**src/rtl/grayscale_frame_ctrl_if.sv**
```systemverilog
// Pixel RAM / grayscale datapath bus for grayscale_frame_ctrl.
// master = controller side, slave = RAM + datapath side.
interface grayscale_frame_ctrl_if #(
  parameter int ADDR_WIDTH = 12
);
  logic                  rd_en;
  logic [ADDR_WIDTH-1:0] rd_addr;
  logic                  din_valid;
  logic [7:0]            gray_in;
  logic                  wr_en;
  logic [ADDR_WIDTH-1:0] wr_addr;
  logic [7:0]            wr_data;

  modport master (
    output rd_en, rd_addr, din_valid, wr_en, wr_addr, wr_data,
    input  gray_in
  );

  modport slave (
    input  rd_en, rd_addr, din_valid, wr_en, wr_addr, wr_data,
    output gray_in
  );
endinterface

```
**src/rtl/grayscale_frame_ctrl.sv**
```systemverilog
// Frame sequencer: streams N pixel reads to the grayscale datapath and writes
// the results back in order, tracking RAM and datapath latency with valid shift registers.
module grayscale_frame_ctrl #(
  parameter int IMG_W      = 64,
  parameter int IMG_H      = 64,
  parameter int ADDR_WIDTH = 12,
  parameter int RD_LAT     = 1,
  parameter int PIPE_LAT   = 4
) (
  input  logic                   clk,
  input  logic                   rst_n,
  input  logic                   start,
  input  logic                   abort,
  grayscale_frame_ctrl_if.master mem,
  output logic                   busy,
  output logic                   done
);

  localparam int                    N         = IMG_W * IMG_H;
  localparam logic [ADDR_WIDTH-1:0] LAST_ADDR = ADDR_WIDTH'(N - 1);

  typedef enum logic [1:0] {
    IDLE  = 2'd0,
    FETCH = 2'd1,
    DRAIN = 2'd2
  } state_t;

  state_t                state_q, state_d;
  logic [ADDR_WIDTH-1:0] rd_addr_q, rd_addr_d;
  logic [ADDR_WIDTH-1:0] wr_addr_q, wr_addr_d;
  logic [RD_LAT-1:0]     dv_sr_q, dv_sr_d;
  logic [PIPE_LAT-1:0]   wv_sr_q, wv_sr_d;
  logic                  done_q, done_d;

  logic rd_en_s;
  logic din_valid_s;
  logic wr_en_s;

  assign rd_en_s     = (state_q == FETCH);
  assign din_valid_s = dv_sr_q[RD_LAT-1];
  assign wr_en_s     = wv_sr_q[PIPE_LAT-1];

  // Next-state, address counters and valid shift registers.
  always_comb begin
    state_d   = state_q;
    rd_addr_d = rd_addr_q;
    wr_addr_d = wr_addr_q;
    done_d    = 1'b0;
    dv_sr_d   = RD_LAT'({dv_sr_q, rd_en_s});
    wv_sr_d   = PIPE_LAT'({wv_sr_q, din_valid_s});

    // Write counter saturates at the last pixel so it never wraps inside a frame.
    if (wr_en_s && (wr_addr_q != LAST_ADDR)) begin
      wr_addr_d = wr_addr_q + ADDR_WIDTH'(1);
    end else begin
      wr_addr_d = wr_addr_q;
    end

    case (state_q)
      IDLE: begin
        if (start && !abort) begin
          state_d   = FETCH;
          rd_addr_d = '0;
          wr_addr_d = '0;
        end else begin
          state_d = IDLE;
        end
      end
      FETCH: begin
        if (abort) begin
          state_d = IDLE;
          dv_sr_d = '0;
          wv_sr_d = '0;
        end else if (rd_addr_q == LAST_ADDR) begin
          state_d = DRAIN;
        end else begin
          rd_addr_d = rd_addr_q + ADDR_WIDTH'(1);
        end
      end
      DRAIN: begin
        if (abort) begin
          state_d = IDLE;
          dv_sr_d = '0;
          wv_sr_d = '0;
        end else if (done_q) begin
          state_d = IDLE;
        end else if (wr_en_s && (wr_addr_q == LAST_ADDR)) begin
          done_d = 1'b1;
        end else begin
          state_d = DRAIN;
        end
      end
      default: begin
        state_d = IDLE;
        dv_sr_d = '0;
        wv_sr_d = '0;
      end
    endcase
  end

  // State and datapath-tracking registers.
  always_ff @(posedge clk or negedge rst_n) begin
    if (!rst_n) begin
      state_q   <= IDLE;
      rd_addr_q <= '0;
      wr_addr_q <= '0;
      dv_sr_q   <= '0;
      wv_sr_q   <= '0;
      done_q    <= 1'b0;
    end else begin
      state_q   <= state_d;
      rd_addr_q <= rd_addr_d;
      wr_addr_q <= wr_addr_d;
      dv_sr_q   <= dv_sr_d;
      wv_sr_q   <= wv_sr_d;
      done_q    <= done_d;
    end
  end

  assign mem.rd_en     = rd_en_s;
  assign mem.rd_addr   = rd_addr_q;
  assign mem.din_valid = din_valid_s;
  assign mem.wr_en     = wr_en_s;
  assign mem.wr_addr   = wr_addr_q;
  assign mem.wr_data   = mem.gray_in;
  assign busy          = (state_q != IDLE);
  assign done          = done_q;

endmodule
```
**src/flat_wrapper.sv**
```systemverilog
// flat-port wrapper written by rule: the top's interface ports become plain ports
module grayscale_frame_ctrl_flat 
#(
  parameter int IMG_W      = 64,
  parameter int IMG_H      = 64,
  parameter int ADDR_WIDTH = 12,
  parameter int RD_LAT     = 1,
  parameter int PIPE_LAT   = 4
)
  (clk, rst_n, start, abort, busy, done, mem_rd_en, mem_rd_addr, mem_din_valid, mem_wr_en, mem_wr_addr, mem_wr_data, mem_gray_in);
  grayscale_frame_ctrl_if #(.ADDR_WIDTH(ADDR_WIDTH)) mem_i ();
  input  logic clk;
  input  logic rst_n;
  input  logic start;
  input  logic abort;
  output logic busy;
  output logic done;
  output wire logic [$bits(mem_i.rd_en)-1:0] mem_rd_en;
  output wire logic [$bits(mem_i.rd_addr)-1:0] mem_rd_addr;
  output wire logic [$bits(mem_i.din_valid)-1:0] mem_din_valid;
  output wire logic [$bits(mem_i.wr_en)-1:0] mem_wr_en;
  output wire logic [$bits(mem_i.wr_addr)-1:0] mem_wr_addr;
  output wire logic [$bits(mem_i.wr_data)-1:0] mem_wr_data;
  input wire logic [$bits(mem_i.gray_in)-1:0] mem_gray_in;
  assign mem_rd_en = mem_i.rd_en;
  assign mem_rd_addr = mem_i.rd_addr;
  assign mem_din_valid = mem_i.din_valid;
  assign mem_wr_en = mem_i.wr_en;
  assign mem_wr_addr = mem_i.wr_addr;
  assign mem_wr_data = mem_i.wr_data;
  assign mem_i.gray_in = mem_gray_in;
  grayscale_frame_ctrl #(.IMG_W(IMG_W), .IMG_H(IMG_H), .ADDR_WIDTH(ADDR_WIDTH), .RD_LAT(RD_LAT), .PIPE_LAT(PIPE_LAT)) u_core (.clk(clk), .rst_n(rst_n), .start(start), .abort(abort), .mem(mem_i), .busy(busy), .done(done));
endmodule
```
**config.mk**
```make
export PLATFORM = asap7
export DESIGN_NAME = grayscale_frame_ctrl_flat
export DESIGN_NICKNAME = d
export VERILOG_FILES = /design/src/rtl/grayscale_frame_ctrl_if.sv /design/src/rtl/grayscale_frame_ctrl.sv /design/src/flat_wrapper.sv
export SDC_FILE = /design/constraint.sdc
export NUM_CORES = 1
export LEC_CHECK = 0
export ABC_AREA = 0
export BUFFER_PORTS_ARGS = -buffer_cell BUFx2_ASAP7_75t_R
export CAP_MARGIN = 20
export CORE_MARGIN = 1.5
export CORE_UTILIZATION = 35
export CORNER = BC
export DETAILED_ROUTE_END_ITERATION = 16
export HOLD_SLACK_MARGIN = 12.0
export PLACE_DENSITY_LB_ADDON = 0.2
export REMOVE_ABC_BUFFERS = 1
export SETUP_SLACK_MARGIN = 10.0
export SYNTH_ARGS = -nofsm -noshare
export SYNTH_HDL_FRONTEND = slang
export SYNTH_SLANG_ARGS = --single-unit
```
**constraint.sdc**
```tcl
# times in ps, capacitances in fF
create_clock -name clk -period 220 [get_ports clk]
set_input_delay 33 -clock clk [delete_from_list [all_inputs] [get_ports clk]]
set_output_delay 33 -clock clk [all_outputs]
set_load 10 [all_outputs]
```
==> results of run 1 <==
kinds of logic after synthesis:
logic type	after synthesis	share of synthesized area (%)
DFF	32	43.72
buffers and inverters	57	12.09
other	1	0.1576
AOI/OAI and AO/OA	41	16.66
and+or+nand+nor	75	26.90
adders and majority gates	1	0.4729
state kept, by name (all words and copies together), names as in the netlist:
| signal | cells |
|---|---|
| u_core.mem.wr_addr | 12 |
| u_core.state_q | 2 |
| u_core.mem.din_valid | 1 |
| u_core.done | 1 |
| u_core.mem.rd_addr | 12 |
| u_core.wv_sr_q | 4 |
layout make-up:
class	instances	share of cell area [%]
multi-input combinational	117	36.34
timing repair buffer	48	11.06
tie	32	4.163
tap	64	5.551
sequential	32	36.08
clock buffer	7	2.125
inverter	36	4.683
per-stage QoR:
step                util (%)  total power, W  setup slack (ps)  hold WS, ps
finish                 43.94       0.0004970             19.20        17.91
CTS                    43.85       0.0004998             18.93        12.16
floorplan                  -       0.0003130             13.20        16.10
global route           43.94       0.0005144             11.29        21.47
detailed placement     42.68       0.0003561             27.81        35.99
global placement       42.68       0.0003561             29.74        35.97
cell usage in the layout, fill, tap and decap left out:
| cell type | n |
|---|---|
| AND5x1 | 4 |
| AOI211x1 | 1 |
| NAND2x1 | 5 |
| BUFx8 | 2 |
| BUFx3 | 15 |
| BUFx2 | 38 |
| TIEHIx1 | 32 |
| OR2x2 | 3 |
| OAI21x1 | 9 |
| AO21x1 | 11 |
| NOR2x1 | 6 |
| OR5x1 | 6 |
| OA211x2 | 17 |
| OR4x1 | 8 |
| DFFASRHQNx1 | 32 |
| AND3x1 | 15 |
| NAND3x1 | 1 |
| OR3x1 | 18 |
| NOR3x1 | 5 |
| OA31x2 | 1 |
| MAJx2 | 1 |
| AND4x1 | 4 |
| INVx1 | 36 |
| AOI21x1 | 2 |
repair_timing:
item | in CTS | in global routing
hold buffers | 0 | 1
setup endpoints to repair | 1 | 0
setup buffers | 2 | 0
hold endpoints to repair | 0 | 4
routing by layer:
metal | routed length, microns | global-route usage [%]
M2 | 249 | 12.30
M3 | 277 | 10.11
M4 | 63 | 2.561
M5 | 17 | 1.186
M6 | 3 | 0.4541
M7 | 0 | 0
power by group:
group / internal, W / switching (W)
clock network: 0.0000713 / 0.0000727
logic: 0.0000519 / 0.000122
registers: 0.000159 / 0.0000195
worst max-delay path: cells and delay by family (launching register included):
kind | cells | cell delay, ps
AND/OR/NAND/NOR | 1 | 11
buffers and inverters | 3 | 72
flip-flops | 1 | 47
how the worst max path moves through the flow:
stage | startpoint | end | slack, ps
detailed placement | u_core.mem.wr_addr[0]$_DFF_PN0_ | u_core.mem.wr_addr[1]$_DFF_PN0_ | 28
floorplan | u_core.state_q[0]$_DFFE_PN0P_ | u_core.mem.rd_addr[4]$_DFFE_PN0P_ | 13
global placement | u_core.mem.wr_addr[0]$_DFF_PN0_ | u_core.mem.wr_addr[1]$_DFF_PN0_ | 30
CTS | u_core.state_q[0]$_DFFE_PN0P_ | mem_rd_en | 19
global route | u_core.state_q[0]$_DFFE_PN0P_ | mem_rd_en | 11
finish | u_core.state_q[0]$_DFFE_PN0P_ | mem_rd_en | 19
==> flow_summary.toml, run 1 <==
[timing]
worst_slew_pin_slew_ps = 111.8
min_period_over_period_pct = 91.27
rsz0062_at_grt = "no"
min_period_ps = 200.8
max-slew-margin-rel_pct = 65.06
fin_tns_setup_ps = 0
hold_viol = 0
maxSlewViolCount = 0
setup_viol = 0
max_freq_ghz = 4.980
skew_ps = 3.103

[place]
placed_area_sq_um = 32.66
portBuffers = 32
dp.final_hpwl_microns = 444.3
globalplace.congestion = 0.5059
placedCellCount = 326

[clock_tree]
cts.sinks = 32
clockRootBuffer = "BUFx2"
cts_resized = 0
cts_tree = "done"
cts.clk_slew.worst_paths_ps = 22
clock_latency_ps = 37
cts_buffers = 5
clockBufferDepth = 2
cts.htree.levels = 2

[routing]
drtIter0Drc = 35
wire_per_inst_microns = 1.815
drc = 0
antenna_left = 0
drt-pass1-iter-count = 3
drt-vias-per-instance = 6.393
wirelength_microns = 610
via_count = 2148

[yosys]
synthTopCellsByCount = "INVx1, DFFASRHQNx1, OR3x1"
yosysSeqAreaShare_pct = 43.72
syn-cell-area_sq_um = 27.75
ys_types = 24
synthDominantAreaCellType = "DFFASRHQNx1"
yosys.area.top_type_share_pct = 43.72
ys_ff_latch = 32
syn_area_per_cell_sq_um = 0.1340
synth_cells = 207
yosysMostFrequentCell = "INVx1"
ys.flop_type = "DFFASRHQNx1"
yosysWarnings = 1
synthArstFlopShare_pct = 100.0
ys_top_cells_by_area = "DFFASRHQNx1, OA211x2, INVx1"

[layout]
final_area_sq_um = 33.62
multi_input_area_sq_um = 12.22
area_delta_synth_final_pct = 21.18
drive_gt1_share_pct = 28.31
finalNetCount = 284
nFillCells = 433
diodes = 0
finalNonFillerCells = 336
ff_latch_area_sq_um = 12.13

[critical_path]
worst_path_most_repeated_cell = "INVx1"
worstPathRequired_ps = 187
worstReg2RegStart = "u_core.mem.wr_addr[0]$_DFF_PN0_"
crit_path_top_delay_cell = "DFFASRHQNx1"
critPathKind = "flop to output pin"
crit_fanout = 9
rrSetupSlack_ps = 26
critPathLaunchType = "flop"
reg2reg_to = "u_core.mem.wr_addr[1]$_DFF_PN0_"
endpoint_kind = "output pin"
r2r_cells = 4
crit_chain = "INVx1, NAND2x1, INVx1, BUFx2"
cp_slowest_stage_delay_ps = 47
worst_ep_arrival_time_ps = 168

[floorplanning]
fp.dieW_microns = 11.90
core_sq_um = 76.52
start_util_pct = 36.26
dieArea_sq_um = 141.7
boundaryPins = 49
die_h_microns = 11.90
core.rowCount = 32

[pwr]
ir_drop_v = 0.003815
cellPowerDensity_nw_per_um2 = 14780
p_leak_nw = 16.94

[run_status]
outcome = "completed"

[grt]
grt_max_degree = 33
grt_pass1_wl_microns = 971
grt_pass1_vias = 1983
overflow = 0
grt_use_total_pct = 5.400

[worst_hold_path]
worstHoldPathType = "input port to async pin"

[job]
max-cap-violations = 0
Power figures use the tool's default switching activity.
==> inputs of run 2 (changes only) <==
- clock period: 220 -> 170 ps (I/O delays scaled with it)
==> run 2 against run 1 <==
  * The flow now finishes with violations (negative setup slack)
  * Sequential power up 23%
  * Sequential cell count unchanged
  * Die area is the same
  * Design area increased by 24%
  * Clock power is 24% higher
  * Count of clock-buffer cells in the layout grew 1
  * Power increased by 53%
  * Core utilization increased by 11 points
  * Critical path depth stayed put
  * Setup slack got worse by 26 ps
  * Critical path type is now flop to flop
==> flow_summary.toml, run 2 (synthesis results as in run 1) <==
[run_status]
outcome = "finished with violations"
violations = "negative setup slack"

[critical_path]
cp-endpoint = "u_core.mem.wr_addr[1]$_DFF_PN0_"
reg2reg_to = "u_core.mem.wr_addr[1]$_DFF_PN0_"
critPathKind = "flop to flop"
critPathLaunchType = "flop"
cp-startpoint = "u_core.mem.wr_addr[4]$_DFF_PN0_"
worstReg2RegStart = "u_core.mem.wr_addr[4]$_DFF_PN0_"
worst_ep_arrival_time_ps = 203
r2r_cells = 4
endpoint_kind = "flop"
crit_fanout = 6
worstPathRequired_ps = 197
rrSetupSlack_ps = -6

[clock_tree]
clockBufferDepth = 2
cts.htree.levels = 2
clockRootBuffer = "BUFx2"
cts_buffers = 5
cts.clk_slew.worst_paths_ps = 23
cts.sinks = 32
cts_tree = "done"
clock_latency_ps = 38

[routing]
drt-vias-per-instance = 6.106
drc = 0
drt-m2-wl_microns = 282
dr_wl_m3_microns = 328
wire_per_inst_microns = 1.733
via_count = 2424
drt-pass1-iter-count = 2
wl_m4_microns = 60
wirelength_microns = 688
drtIter0Drc = 61
antenna_left = 0

[layout]
diodes = 0
final_common_cell = "BUFx3"
area_delta_synth_final_pct = 50.55
finalNetCount = 344
drive_gt1_share_pct = 49.85
final_cell_mix = "BUFx3, DFFASRHQNx1, TIEHIx1"

[pwr]
cellPowerDensity_nw_per_um2 = 18160
total_power_w = 0.0007587
ir_drop_v = 0.007647
p_leak_nw = 29.46

[grt]
m3_usage_pct = 11.69
top_usage_layer = "M2"
grt_max_degree = 33
overflow = 0
grt_use_total_pct = 5.961
grt_pass1_wl_mm = 1.074
grt_pass1_vias = 2231
globalRoutem2Util_pct = 13.49
m4_usage_pct = 2.331

[timing]
holdWs_ps = 14.29
post-route-worst-setup-slack_ps = -6.435
max_freq_ghz = 5.668
max-slew-margin-rel_pct = 66.92
setup_viol = 20
fin_tns_setup_ps = -64.96
hold_viol = 0
rsz0062_at_grt = "yes"
maxSlewViolCount = 0
skew_ps = 3.369
min_period_over_period_pct = 103.8
worst_slew_pin_slew_ps = 105.9
min_period_ps = 176.4

[floorplanning]
start_util_pct = 36.26
dieArea_sq_um = 141.7
fp.dieW_microns = 11.90
core_sq_um = 76.52
boundaryPins = 49
die_h_microns = 11.90
core.rowCount = 32

[place]
globalplace.congestion = 0.5009
portBuffers = 32
dp.final_hpwl_microns = 480.9

[job]
max-cap-violations = 0

[worst_hold_path]
worstHoldPathType = "input port to async pin"
## run 2: final cells by class
type | count | area [sq um]
clock buffers | 8 | 0.6853
fillers | 418 | 34.74
inverters | 36 | 1.983
multi-input cells | 117 | 12.54
flip-flops and latches | 32 | 12.13
well taps | 64 | 1.866
tie cells | 32 | 1.400
repair buffers | 108 | 11.17
## run 2: worst min-delay path by stage
stage	cells past startpoint	to	from	slack, ps
5_1_grt	3	u_core.wv_sr_q[2]$_DFF_PN0_	abort	15
4_1_cts	3	u_core.wv_sr_q[2]$_DFF_PN0_	abort	15
6_report	2	u_core.mem.wr_addr[10]$_DFF_PN0_	rst_n	14
2_1_floorplan	0	u_core.done$_DFF_PN0_	rst_n	9
3_5_place_dp	1	u_core.wv_sr_q[3]$_DFF_PN0_	u_core.wv_sr_q[2]$_DFF_PN0_	36
3_3_place_gp	1	u_core.wv_sr_q[3]$_DFF_PN0_	u_core.wv_sr_q[2]$_DFF_PN0_	36
## run 2: timing repair
| item | 4_1_cts | 5_1_grt |
|---|---|---|
| resized for setup | 69 | 47 |
| setup endpoints to repair | 48 | 50 |
| pin swaps | 27 | 19 |
| hold buffers | 1 | 0 |
| setup buffers | 17 | 9 |
| hold endpoints to repair | 32 | 0 |
## run 2: per-stage QoR
| stage | cell area [sq um] | cells | setup WS (ps) | util (%) |
|---|---|---|---|---|
| 2_1_floorplan | 27.32 | 217 | -36.80 | - |
| 3_3_place_gp | 35.93 | 362 | -12.61 | 46.95 |
| 3_5_place_dp | 35.93 | 362 | -16.18 | 46.95 |
| 4_1_cts | 39.72 | 388 | -8.890 | 51.91 |
| 5_1_grt | 41.77 | 397 | -9.769 | 54.59 |
| 6_report | 41.77 | 397 | -6.435 | 54.59 |
## run 2: layer usage
metal	part of all wire, %	vias up
M1	-	933
M2	41	1351
M3	48	109
M4	8.7	23
M5	2.0	8
M6	0.44	0
M7	0	-
## run 2: worst max-delay path, cell delays in order (launching register included)
cell and delay [ps]:
DFFASRHQNx1 45, OR5x1 39, OR5x2 45, NAND3x1 16, AND3x1 19
## run 2: power by group
| group | switching, W | leakage [nW] | internal [W] |
|---|---|---|---|
| Clock | 0.0000978 | 0.457 | 0.0000808 |
| Sequential | 0.0000142 | 3.26 | 0.000206 |
| Combinational | 0.000200 | 25.7 | 0.000160 |
==> inputs of run 3 (changes only) <==
==> constraint.sdc (replaced) <==
# times in ps, capacitances in fF
create_clock -name clk -period 170 [get_ports clk]
set_input_delay 25.5 -clock clk [delete_from_list [all_inputs] [get_ports clk]]
set_output_delay 25.5 -clock clk [all_outputs]
set_load 0.5 [all_outputs]
==> run 3 against run 2 <==
  * The flow still finishes with violations (negative setup slack)
  * Die area unchanged
  * Clock power up 2%
  * Wire length down 0.87%
  * Via count down 1.7%
  * Critical path depth unchanged
  * Global-route usage down 0.18 points
  * Combinational power down 34%
  * Clock skew down 0.13 ps
  * Sequential power about the same
  * Power down 16%
  * Critical path type unchanged
  * Highest routed layer unchanged
==> flow_summary.toml, run 3 (synthesis results as in run 1) <==
[clock_tree]
cts.sinks = 32
clockRootBuffer = "BUFx2"
cts_tree = "done"
cts_buffers = 5
clock_latency_ps = 37
clockBufferDepth = 2
cts.clk_slew.worst_paths_ps = 23
cts.htree.levels = 2

[layout]
postLayoutCoreUtil_pct = 51.96
nFillCells = 433
diodes = 0
final_cell_mix = "BUFx3, BUFx2, DFFASRHQNx1, TIEHIx1, INVx1"
drive_gt1_share_pct = 47.11
area_delta_synth_final_pct = 43.30
final_area_sq_um = 39.76
finalNonFillerCells = 393
final_common_cell = "BUFx3"
finalNetCount = 341

[critical_path]
worstReg2RegStart = "u_core.mem.wr_addr[1]$_DFF_PN0_"
crit_fanout = 6
critPathLaunchType = "flop"
rrSetupSlack_ps = -10
endpoint_kind = "flop"
worstPathRequired_ps = 197
r2r_cells = 4
crit_path_top_delay_cell = "DFFASRHQNx1"
critPathKind = "flop to flop"
crit_chain = "OR5x1, OR5x2, NAND3x1, AND3x1"
reg2reg_to = "u_core.mem.wr_addr[1]$_DFF_PN0_"
cp_slowest_stage_delay_ps = 46
worst_ep_arrival_time_ps = 206

[run_status]
violations = "negative setup slack"
outcome = "finished with violations"

[timing]
worst_slew_pin_slew_ps = 104.4
max-slew-margin-rel_pct = 67.38
rsz0062_at_grt = "yes"
skew_ps = 3.242
min_period_over_period_pct = 105.8
post-route-worst-setup-slack_ps = -9.896
setup_viol = 19
max_freq_ghz = 5.559
fin_tns_setup_ps = -60.83
hold_viol = 0
maxSlewViolCount = 0
min_period_ps = 179.9

[floorplanning]
core_sq_um = 76.52
boundaryPins = 49
die_h_microns = 11.90
core.rowCount = 32
fp.dieW_microns = 11.90
start_util_pct = 36.26
dieArea_sq_um = 141.7

[job]
max-cap-violations = 0

[routing]
dr_wl_m3_microns = 324
antenna_left = 0
via_count = 2384
drt-pass1-iter-count = 2
wirelength_microns = 682
wl_m4_microns = 68
drtIter0Drc = 40
drt-vias-per-instance = 6.066
drc = 0
wire_per_inst_microns = 1.735
drt-m2-wl_microns = 268

[grt]
overflow = 0
grt_pass1_wl_mm = 1.049
grt_max_degree = 33
grt_use_total_pct = 5.784
grt_pass1_vias = 2194

[worst_hold_path]
worstHoldPathType = "input port to async pin"

[place]
placed_area_sq_um = 35.84
globalplace.congestion = 0.5053
portBuffers = 32
dp.final_hpwl_microns = 484.2
placedCellCount = 361

[pwr]
p_leak_nw = 26.43
cellPowerDensity_nw_per_um2 = 16110
ir_drop_v = 0.004574
[run 3: changes by cell type in the layout (fill, tap and decap cells not counted), sizes merged]
cell / before / now
BUF: 116 / 111
OR3: 18 / 19
[run 3: cell type report]
cell class	count	area [sq um]	area share [%]
Inverter	36	1.823	4.584
Tie cell	32	1.400	3.520
Sequential cell	32	12.13	30.51
Multi-Input combinational cell	118	12.64	31.79
Timing Repair Buffer	104	9.229	23.21
Clock buffer	7	0.6707	1.687
Tap cell	64	1.866	4.694
[run 3: worst max path at each step]
stage	from	to	cells after the start
after floorplan	u_core.mem.wr_addr[9]$_DFF_PN0_	u_core.mem.wr_addr[1]$_DFF_PN0_	4
after global placement	u_core.mem.wr_addr[1]$_DFF_PN0_	u_core.mem.wr_addr[1]$_DFF_PN0_	4
after detailed placement	u_core.mem.wr_addr[1]$_DFF_PN0_	u_core.mem.wr_addr[1]$_DFF_PN0_	4
after CTS	u_core.mem.wr_addr[1]$_DFF_PN0_	u_core.mem.wr_addr[1]$_DFF_PN0_	4
after global routing	u_core.mem.wr_addr[7]$_DFF_PN0_	u_core.mem.wr_addr[1]$_DFF_PN0_	4
final	u_core.mem.wr_addr[1]$_DFF_PN0_	u_core.mem.wr_addr[1]$_DFF_PN0_	4
[run 3: worst max-delay path, delay by kind of cell (launching register included)]
| kind | cells | cell delay [ps] |
|---|---|---|
| DFF | 1 | 46 |
| and+or+nand+nor | 4 | 123 |
[run 3: where the power goes]
group / total [W] / internal (W) / switching (W)
sequential: 0.000220 / 0.000206 / 0.0000140
clock: 0.000183 / 0.0000867 / 0.0000967
combinational: 0.000237 / 0.000127 / 0.000110
total: 0.000640 / 0.000420 / 0.000220
[run 3: metal layers]
metal | global-route usage, % | share of wire, % | vias to the layer above
M7 | 0 | 0 | -
M6 | 0.4541 | 0.44 | 0
M5 | 1.274 | 2.3 | 8
M4 | 2.417 | 10 | 20
M3 | 11.18 | 48 | 114
M2 | 13.07 | 39 | 1314
M1 | - | - | 928
[run 3: timing repair]
action,in CTS,in global routing
setup endpoints to repair,29,37
hold endpoints to repair,32,0
setup buffers,12,12
cloned,0,1
hold buffers,1,0
pin swaps,27,10
resized for setup,18,22
[run 3: metrics by stage]
step           total power, W  setup slack [ps]  hold slack [ps]
2_1_floorplan       0.0003239            -28.57            8.597
3_3_place_gp        0.0004180            -12.57            35.83
3_5_place_dp        0.0004184            -15.50            36.24
4_1_cts             0.0006208            -13.48            14.70
5_1_grt             0.0006645            -13.25            16.16
6_report            0.0006404            -9.896            13.47
